### config.mk
export PLATFORM = ihp-sg13g2
export DESIGN_NAME = ic_line_fill
export DESIGN_NICKNAME = d
export VERILOG_FILES = /design/src/rtl/ic_fill_pkg.sv /design/src/rtl/ic_line_fill.sv
export SDC_FILE = /design/constraint.sdc
export NUM_CORES = 1
export LEC_CHECK = 0
export BUFFER_PORTS_ARGS = -buffer_cell sg13g2_buf_2
export CAP_MARGIN = 0
export CORE_MARGIN = 24
export CORE_UTILIZATION = 25
export CTS_CLUSTER_SIZE = 7
export DETAILED_ROUTE_END_ITERATION = 8
export GPL_ROUTABILITY_DRIVEN = 0
export GPL_TIMING_DRIVEN = 0
export PLACE_DENSITY = 0.43
export SYNTH_ARGS = -nofsm -noshare
export SYNTH_HDL_FRONTEND = slang
export SYNTH_SLANG_ARGS = --single-unit
export TNS_END_PERCENT = 5
### constraint.sdc
create_clock -name clk_i -period 1.97 [get_ports clk_i]
set_input_delay 0.591 -clock clk_i [delete_from_list [all_inputs] [get_ports clk_i]]
set_output_delay 0.591 -clock clk_i [all_outputs]
set_load 0.005 [all_outputs]
### src/rtl/ic_fill_pkg.sv
// Shared definitions for the instruction-cache line-fill engine.
// Holds the cache line geometry, the fill FSM state type and the helper
// that turns (critical word, words already fetched) into a wrapped word index.
package ic_fill_pkg;

    // Line geometry: words per cache line (power of two, 2..16), the width of
    // a word index within the line, and the byte-offset width of a line.
    localparam int BLOCK_WORDS = 4;
    localparam int IDX_W       = $clog2(BLOCK_WORDS);
    localparam int OFFSET_W    = IDX_W + 2;

    typedef enum logic [2:0] {
        IDLE,
        WAIT_PERMIT,
        REQ,
        WRITE_LAST,
        DONE
    } fill_state_t;

    // Critical-word-first order: the n-th word fetched is (crit + n) within
    // the line. Because BLOCK_WORDS is a power of two, dropping the carry out
    // of an IDX_W-bit add is exactly the modulo-BLOCK_WORDS wrap.
    function automatic logic [IDX_W-1:0] wrap_idx(input logic [IDX_W-1:0] crit_idx,
                                                  input logic [IDX_W-1:0] cnt);
        return crit_idx + cnt;
    endfunction

endpackage

### src/rtl/ic_line_fill.sv
// Instruction-cache miss-side line fill engine.
// On a permitted miss, fetches the whole line from backing memory one word
// per req/ack handshake, critical word first and wrapping within the line,
// writes each returned word into the cache data array one cycle after its ack
// and pulses the critical word out early so fetch can restart.
//
// Ports:
//   clk_i, reset_i        clock, synchronous active-high reset
//   miss_i, miss_addr_i   miss request (level, sampled in IDLE) and byte address
//   repl_permit_i         victim line may be overwritten
//   flush_i               abort the current fill
//   mem_req_o/addr_o      word read request to backing memory
//   mem_ack_i/rdata_i     accept + data from backing memory (same cycle)
//   fill_we/idx/data_o    registered write port into the cache line
//   fill_base_o           line-aligned base address (tag source)
//   crit_valid/data_o     one-cycle critical-word pulse
//   fill_done_o           one-cycle pulse when the line is complete
//   busy_o                engine is not idle
module ic_line_fill
    import ic_fill_pkg::*;
#(
    parameter int ADDR_W = 32
) (
    input  logic              clk_i,
    input  logic              reset_i,
    input  logic              miss_i,
    input  logic [ADDR_W-1:0] miss_addr_i,
    input  logic              repl_permit_i,
    input  logic              flush_i,
    output logic              mem_req_o,
    output logic [ADDR_W-1:0] mem_addr_o,
    input  logic              mem_ack_i,
    input  logic [31:0]       mem_rdata_i,
    output logic              fill_we_o,
    output logic [IDX_W-1:0]  fill_idx_o,
    output logic [31:0]       fill_data_o,
    output logic [ADDR_W-1:0] fill_base_o,
    output logic              crit_valid_o,
    output logic [31:0]       crit_data_o,
    output logic              fill_done_o,
    output logic              busy_o
);

    // Clears the in-line byte offset; the low two bits of the miss address
    // are dropped here along with the word index.
    localparam logic [ADDR_W-1:0] LINE_MASK =
        ~((ADDR_W'(1) << OFFSET_W) - ADDR_W'(1));

    fill_state_t       state_q, state_d;
    logic [ADDR_W-1:0] base_q, base_d;
    logic [IDX_W-1:0]  crit_idx_q, crit_idx_d;
    logic [IDX_W-1:0]  cnt_q, cnt_d;
    logic              fill_we_q, fill_we_d;
    logic [IDX_W-1:0]  fill_idx_q, fill_idx_d;
    logic [31:0]       fill_data_q, fill_data_d;
    logic              crit_valid_q, crit_valid_d;
    logic [31:0]       crit_data_q, crit_data_d;

    logic [IDX_W-1:0]  cur_idx;
    logic              last_word;

    assign cur_idx   = wrap_idx(crit_idx_q, cnt_q);
    assign last_word = (cnt_q == IDX_W'(BLOCK_WORDS - 1));

    // Next-state and output logic. Only REQ drives the memory interface, so
    // an ack outside REQ never reaches the write path. A flush in REQ wins
    // over the normal progression but a same-cycle ack still lands its word,
    // since the write path is registered from the ack regardless of flush.
    always_comb begin
        state_d      = state_q;
        base_d       = base_q;
        crit_idx_d   = crit_idx_q;
        cnt_d        = cnt_q;
        fill_we_d    = 1'b0;
        fill_idx_d   = fill_idx_q;
        fill_data_d  = fill_data_q;
        crit_valid_d = 1'b0;
        crit_data_d  = crit_data_q;

        mem_req_o    = 1'b0;
        mem_addr_o   = '0;
        fill_done_o  = 1'b0;
        busy_o       = (state_q != IDLE);

        unique case (state_q)
            IDLE: begin
                if (!flush_i && miss_i) begin
                    base_d     = miss_addr_i & LINE_MASK;
                    crit_idx_d = miss_addr_i[OFFSET_W-1:2];
                    cnt_d      = '0;
                    state_d    = repl_permit_i ? REQ : WAIT_PERMIT;
                end
            end
            WAIT_PERMIT: begin
                if (flush_i) begin
                    state_d = IDLE;
                end else if (repl_permit_i) begin
                    state_d = REQ;
                end
            end
            REQ: begin
                mem_req_o  = 1'b1;
                mem_addr_o = base_q | ADDR_W'({cur_idx, 2'b00});
                if (mem_ack_i) begin
                    fill_we_d   = 1'b1;
                    fill_idx_d  = cur_idx;
                    fill_data_d = mem_rdata_i;
                    if (cnt_q == '0) begin
                        crit_valid_d = 1'b1;
                        crit_data_d  = mem_rdata_i;
                    end
                    cnt_d = cnt_q + IDX_W'(1);
                    if (last_word) begin
                        state_d = WRITE_LAST;
                    end
                end
                if (flush_i) begin
                    state_d = IDLE;
                end
            end
            WRITE_LAST: begin
                state_d = flush_i ? IDLE : DONE;
            end
            DONE: begin
                fill_done_o = 1'b1;
                state_d     = IDLE;
            end
            default: begin
                state_d = IDLE;
            end
        endcase
    end

    // State and datapath registers. Reset clears everything, including any
    // handshake in flight; the memory simply sees its request withdrawn.
    always_ff @(posedge clk_i) begin
        if (reset_i) begin
            state_q      <= IDLE;
            base_q       <= '0;
            crit_idx_q   <= '0;
            cnt_q        <= '0;
            fill_we_q    <= 1'b0;
            fill_idx_q   <= '0;
            fill_data_q  <= '0;
            crit_valid_q <= 1'b0;
            crit_data_q  <= '0;
        end else begin
            state_q      <= state_d;
            base_q       <= base_d;
            crit_idx_q   <= crit_idx_d;
            cnt_q        <= cnt_d;
            fill_we_q    <= fill_we_d;
            fill_idx_q   <= fill_idx_d;
            fill_data_q  <= fill_data_d;
            crit_valid_q <= crit_valid_d;
            crit_data_q  <= crit_data_d;
        end
    end

    assign fill_we_o    = fill_we_q;
    assign fill_idx_o   = fill_idx_q;
    assign fill_data_o  = fill_data_q;
    assign fill_base_o  = base_q;
    assign crit_valid_o = crit_valid_q;
    assign crit_data_o  = crit_data_q;

endmodule

==> flow_summary_export.csv, run 1 <==
group,metric,value,unit
detailed_routing,vias_per_cell,4.98,
timing,maxSlewViolCount,0,
timing,worst_slew_pin_slew,0.334,ns
floorplan,die_w,238,µm
final_layout,multi_input_area,3280,µm²
final_layout,drive_above_1_share,35.3,%
critical_path,crit_chain,"buf_16 > buf_4 > nor2_2 > and2_1 > buf_8 > buf_2 > buf_8 > and2_1 > buf_2",
pwr,irDropWorstVdd,11300,µV
final_layout,num_antenna_cells,0,
outcome,outcome,"finished, violations left",
critical_path,required,1.38,ns
critical_path,critPathKind,"flip-flop to output port",
floorplan,num_tap_cells,0,
timing,worst_slack,0.0971,ns
place,placed_cell_area,11800,µm²
hold_path,hold_end,"fill_data_o[14]$_SDFFE_PP0P_",
hold_path,hold_path.class,"flip-flop to flip-flop",
detailed_routing,dr.pass1.iters,4,
global_route,antenna_found_initial,0,
critical_path,cp_slowest_cell,"dfrbpq_2",
clock_tree,clock_tree.buffer_depth,2,
critical_path,r2r_end,"fill_data_o[29]$_SDFFE_PP0P_",
timing,finalHoldViolCount,0,
synthesis,synthFlopType,"dfrbpq_1",
detailed_routing,ant_nets,0,
critical_path,r2r_cells,11,
place,hpwl,22300,µm
final_layout,ff_latch_area,5050,µm²
synthesis,ys_ff_latch,103,
final_layout,stdcell_area,12700,µm²
critical_path,critPathArrivalTime,1.28,ns
hold_path,worst_hold_startpoint,"fill_data_o[14]$_SDFFE_PP0P_",
final_layout,nets,946,
clock_tree,clkLatencyLatePin,0.30,ns
clock_tree,cts_max_level,4,
global_route,overflow,0,
critical_path,path_max_fanout,8,
detailed_routing,totalWireLength,26500,µm
hold_path,hold_depth,2,
place,dp_cells,855,
global_route,grt_max_degree,17,
synthesis,synth.area.mux_share,0.201,%
final_layout,fill_cells,2343,
timing,slew_headroom,86.7,%
timing,skew,0.00345,ns
synthesis,synth_xor_area_share,0.483,%
synthesis,synth.distinct_cells,30,
clock_tree,cts_made_buffers,17,
synthesis,yosys_warnings,1,
critical_path,reg2reg_setup_slack,0.43,ns
synthesis,synthCells,518,
floorplan,io_pins,205,
floorplan,coreArea,35100,µm²
critical_path,cp_slowest_stage_delay,0.19,ns
clock_tree,clock-sinks,103,
synthesis,synth_area,9020,µm²
floorplan,start_util,25.7,%
detailed_routing,wl_per_cell,30.0,µm
clock_tree,path_clk_slew,0.03,ns
final_layout,fin_cells,883,
critical_path,critPathCaptureType,"output port",
global_route,grt_pass1_wl,38200,µm
synthesis,synth-simple-area-share,23.3,%
synthesis,synth_comb_area_leader,"simple AND/OR/NAND/NOR gates",
timing,max_clock_freq,0.534,GHz
place,pre_cts_slack,0.0131,ns
clock_tree,root_buffer,"buf_8",
clock_tree,cts_tree,"built",
timing,rsz0062_at_grt,"false",
floorplan,die_h,238,µm
timing,fin_setup_tns,0,ns
pwr,power_leakage,1460,nW
synthesis,syn_avg_cell_area,17.4,µm²
outcome,failed_checks,"max-fanout violations",
critical_path,r2r-start,"state_q[0]$_SDFFE_PP0P_",
job,drv_cap,0,
global_route,grt_usage,6.18,%
floorplan,dieArea,56600,µm²
final_layout,area_delta_synth_final,41.0,%
place,io_buffers,196,
synthesis,synth_compound_area_share,12.4,%
timing,fin_crit_sh,95.1,%
global_route,grt_pass1_vias,4706,
detailed_routing,drcViolationCount,0,
pwr,powerDensity,489,nW/µm²
detailed_routing,first_iter_violations,153,
critical_path,worstSetupStartpointType,"flip-flop",
floorplan,num_rows,49,
detailed_routing,num_vias,4394,
timing,fanout_violations,1,
synthesis,yosysSeqAreaShare,56.0,%
timing,fin_crit,1.87,ns
timing,setup_viol,0,
-- cells in the mapped netlist (all sizes together) (3+ instances only) --
library cell	number	area [µm²]
nor2	8	58.1
buf	45	659
dfrbpq	103	5050
o21ai	3	27.2
a21oi	98	1050
inv	4	21.8
nand2	195	1530
and2	36	327
nor3	6	61.7
-- flip-flops by register name, indices dropped and copies added (netlist names) --
signal and flops:
crit_data_o 32, fill_data_o 32, fill_base_o 28, state_q 3
cnt_q 2, crit_idx_q 2, fill_idx_o 2, crit_valid_o 1
fill_we_o 1
-- cell type report --
class	instances	area share, %
clock buffers	17	5.90
repair buffers	232	16.5
flip-flops and latches	103	39.7
plain buffers	45	5.30
tie cells	109	6.22
multi-input cells	364	25.8
clock inverters	9	0.385
inverters	4	0.171
-- how the worst max path moves through the flow --
| stage | slack (ns) | to | from | cells after the start |
|---|---|---|---|---|
| after floorplan | 0.59 | mem_addr_o[10] | state_q[0]$_SDFFE_PP0P_ | 6 |
| after global placement | 0.33 | mem_addr_o[23] | state_q[0]$_SDFFE_PP0P_ | 7 |
| after detailed placement | 0.01 | mem_addr_o[23] | state_q[0]$_SDFFE_PP0P_ | 9 |
| after CTS | 0.01 | mem_addr_o[16] | state_q[0]$_SDFFE_PP0P_ | 9 |
| after global routing | 0.005 | mem_addr_o[23] | state_q[0]$_SDFFE_PP0P_ | 9 |
| final | 0.1 | mem_addr_o[23] | state_q[0]$_SDFFE_PP0P_ | 9 |
-- metrics by stage --
step	power, mW	hold slack (ns)	utilization [%]
global placement	4.26	0.286	32.9
global route	6.50	0.314	36.2
CTS	6.27	0.301	36.1
floorplan	3.83	0.285	-
detailed placement	4.33	0.290	33.7
finish	6.22	0.296	36.2
-- power breakdown --
group,internal [mW],switching (mW)
clock,1.23,0.651
combinational,0.552,0.588
sequential,3.12,0.0824
total,4.90,1.32
-- layout by cell type (no fill, tap or decap) --
master	n
buf_2	210
nand2_1	164
tiehi	103
dfrbpq_1	102
a21oi_1	68
buf_1	48
and2_1	36
nand2_2	31
a21oi_2	30
buf_16	20
buf_8	14
inv_1	13
nor2_1	7
tielo	6
nor3_1	5
o21ai_1	3
buf_4	2
xor2_1	2
and3_1	2
nor2b_1	2
nand3_1	2
nand2b_1	2
a22oi_1	2
nor2_2	1
nor3_2	1
xnor2_1	1
nor4_2	1
nor4_1	1
or2_2	1
mux2_1	1
a221oi_1	1
dfrbpq_2	1
-- timing repair --
item                                    CTS  global route
endpoints found under the setup margin   30            18
resized for setup                        11             5
endpoints found under the hold margin     0             0
hold buffers                              0             0
pin swaps                                 1             0
setup buffers                             1             0
-- kinds of logic (layout without fill, tap and decap cells) --
| kind of cell | count (synthesis) | in the layout |
|---|---|---|
| XOR/XNOR | 3 | 3 |
| other | 2 | 109 |
| flip-flops | 103 | 103 |
| AND/OR/NAND/NOR | 256 | 256 |
| buffers and inverters | 49 | 307 |
| multiplexers | 1 | 1 |
| AO/OA/AOI/OAI | 104 | 104 |
-- worst max-delay path, delay by kind of cell (launching register included) --
kind          cells  cell delay [ns]
flops             1             0.19
simple gates      3             0.26
buf+inv           6             0.52
-- metal layers --
metal   vias up  track usage (%)  wire [µm]
Metal3       27             9.82      11400
Metal2     2005             15.5      15000
Metal4        0                0        123
Metal5        -                0          0
Metal1     2362                -          -
(Power assumes the default switching activity.)
==> run 2: changes to the inputs <==
--- a/config.mk
+++ b/config.mk
@@ -8,12 +8,12 @@
 export BUFFER_PORTS_ARGS = -buffer_cell sg13g2_buf_2
 export CAP_MARGIN = 0
 export CORE_MARGIN = 24
-export CORE_UTILIZATION = 25
+export CORE_UTILIZATION = 40
 export CTS_CLUSTER_SIZE = 7
 export DETAILED_ROUTE_END_ITERATION = 8
 export GPL_ROUTABILITY_DRIVEN = 0
 export GPL_TIMING_DRIVEN = 0
-export PLACE_DENSITY = 0.43
+export PLACE_DENSITY = 0.64
 export SYNTH_ARGS = -nofsm -noshare
 export SYNTH_HDL_FRONTEND = slang
 export SYNTH_SLANG_ARGS = --single-unit
==> flow_summary_export.csv, run 2 (synthesis results as in run 1) <==
group,metric,value,unit
outcome,outcome,"finished, violations left",
outcome,failed_checks,"max-fanout violations",
global_route,grt_pass1_wl,35000,µm
floorplan,die_h,198,µm
critical_path,required,1.38,ns
floorplan,io_pins,205,
detailed_routing,vias_per_cell,5.02,
timing,fin_crit_sh,95.5,%
final_layout,area_delta_synth_final,40.8,%
timing,max_clock_freq,0.532,GHz
clock_tree,cts_hold_buf,0,
final_layout,stdcell_area,12700,µm²
final_layout,drive_above_1_share,35.3,%
critical_path,r2r_end,"fill_data_o[29]$_SDFFE_PP0P_",
pwr,power_leakage,663,nW
clock_tree,path_clk_slew,0.03,ns
timing,slew_headroom,89.0,%
global_route,grt_pass1_vias,4615,
place,io_buffers,196,
job,drv_cap,0,
place,pre_cts_slack,0.0178,ns
final_layout,num_antenna_cells,0,
timing,rsz0062_at_grt,"true",
clock_tree,clock_tree.buffer_depth,2,
global_route,overflow,0,
pwr,design_power_total,6.16,mW
detailed_routing,drcViolationCount,0,
floorplan,num_rows,39,
pwr,p_clk_share,30.0,%
detailed_routing,wl_per_cell,27.2,µm
detailed_routing,totalWireLength,24000,µm
detailed_routing,first_iter_violations,186,
place,placed_cell_area,11800,µm²
final_layout,final_cell_mix,"209 x buf_2, 164 x nand2_1, 103 x tiehi",
clock_tree,cts_tree,"built",
critical_path,critPathArrivalTime,1.29,ns
final_layout,nets,946,
pwr,pwr-share-seq,51.9,%
critical_path,timing.critical_path.from,"state_q[0]$_SDFFE_PP0P_",
timing,fanout_violations,1,
detailed_routing,ant_nets,0,
pwr,irDropWorstVdd,18800,µV
clock_tree,cts_max_level,4,
floorplan,dieArea,39300,µm²
final_layout,layout_commonest_cell,"buf_2",
timing,hold_slack,0.296,ns
clock_tree,root_buffer,"buf_8",
detailed_routing,num_vias,4437,
global_route,antenna_found_initial,0,
timing,maxSlewViolCount,0,
timing,skew,0.00653,ns
clock_tree,cts_made_buffers,17,
timing,setup_viol,0,
floorplan,start_util,40.8,%
pwr,power.switching,1.27,mW
global_route,grt_usage,8.12,%
pwr,p_int,4.89,mW
pwr,comb_power_share,18.0,%
clock_tree,clock-sinks,103,
pwr,swShare,20.6,%
critical_path,r2r-start,"state_q[0]$_SDFFE_PP0P_",
critical_path,path_max_fanout,8,
floorplan,die_w,198,µm
floorplan,num_tap_cells,0,
floorplan,coreArea,22100,µm²
global_route,grt_max_degree,17,
critical_path,critPathKind,"flip-flop to output port",
detailed_routing,dr.pass1.iters,4,
critical_path,critPathCaptureType,"output port",
final_layout,fill_cells,1228,
timing,worst_slew_pin_slew,0.276,ns
critical_path,r2r_cells,11,
critical_path,cp-endpoint,"mem_addr_o[24]",
clock_tree,clkLatencyLatePin,0.30,ns
timing,fin_crit,1.88,ns
critical_path,worstSetupStartpointType,"flip-flop",
timing,finalHoldViolCount,0,
critical_path,reg2reg_setup_slack,0.45,ns
hold_path,hold_path.class,"flip-flop to flip-flop",
final_layout,fin_util,57.5,%
place,hpwl,20300,µm
timing,worst_slack,0.0895,ns
pwr,powerDensity,485,nW/µm²
-- run 2: per-layer routing --
| layer | wire, µm | GRT usage (%) | up-vias |
|---|---|---|---|
| Metal1 | - | - | 2357 |
| Metal2 | 13300 | 20.9 | 2019 |
| Metal3 | 10300 | 12.5 | 61 |
| Metal4 | 418 | 0 | 0 |
| Metal5 | 0 | 0 | - |
-- run 2: power by group through the flow --
| stage | clock network (mW) | logic (mW) | registers, mW |
|---|---|---|---|
| after floorplan | 0 | 0.618 | 3.21 |
| after CTS | 1.89 | 1.11 | 3.20 |
| after detailed placement | 0 | 1.07 | 3.22 |
| after global placement | 0 | 1.00 | 3.21 |
| final | 1.85 | 1.11 | 3.20 |
| after global routing | 1.96 | 1.22 | 3.21 |
-- run 2: layout make-up --
type                       instances  area (µm²)  area share, %
sequential                       103        5050           39.8
multi-input combinational        364        3280           25.8
timing repair buffer             232        2090           16.4
tie                              109         791           6.23
clock buffer                      17         749           5.90
buffer                            45         670           5.27
clock inverter                     9        49.0          0.386
inverter                           4        21.8          0.172
-- run 2: worst min path at each step --
stage                                   end  slack (ns)                    startpoint  depth (start not counted)
4_1_cts        fill_data_o[25]$_SDFFE_PP0P_        0.30  fill_data_o[25]$_SDFFE_PP0P_                          2
3_3_place_gp   crit_data_o[23]$_SDFFE_PP0P_        0.29  crit_data_o[23]$_SDFFE_PP0P_                          2
3_5_place_dp   fill_data_o[25]$_SDFFE_PP0P_        0.29  fill_data_o[25]$_SDFFE_PP0P_                          2
5_1_grt        fill_data_o[13]$_SDFFE_PP0P_        0.32  fill_data_o[13]$_SDFFE_PP0P_                          2
2_1_floorplan  crit_data_o[22]$_SDFFE_PP0P_        0.29  crit_data_o[22]$_SDFFE_PP0P_                          2
6_report       fill_data_o[25]$_SDFFE_PP0P_        0.30  fill_data_o[25]$_SDFFE_PP0P_                          2
-- run 2: timing repair --
action / CTS / global route
setup buffers: 1 / 0
endpoints found under the hold margin: 0 / 0
resized for setup: 10 / 5
setup endpoints to repair: 30 / 23
pin swaps: 1 / 0
-- run 2: critical path, stage by stage (launching register included) --
cell and delay (ns):
dfrbpq_2 0.19, buf_16 0.07, buf_4 0.09, nor2_2 0.06
and2_1 0.10, buf_4 0.11, buf_4 0.11, buf_8 0.09
and2_1 0.09, buf_2 0.08
-- run 2: through the flow --
step / setup TNS, ns / cells
after floorplan: 0 / 625
final: 0 / 883
after global placement: 0 / 821
after detailed placement: 0 / 855
after CTS: 0 / 882
after global routing: -0.00235 / 883
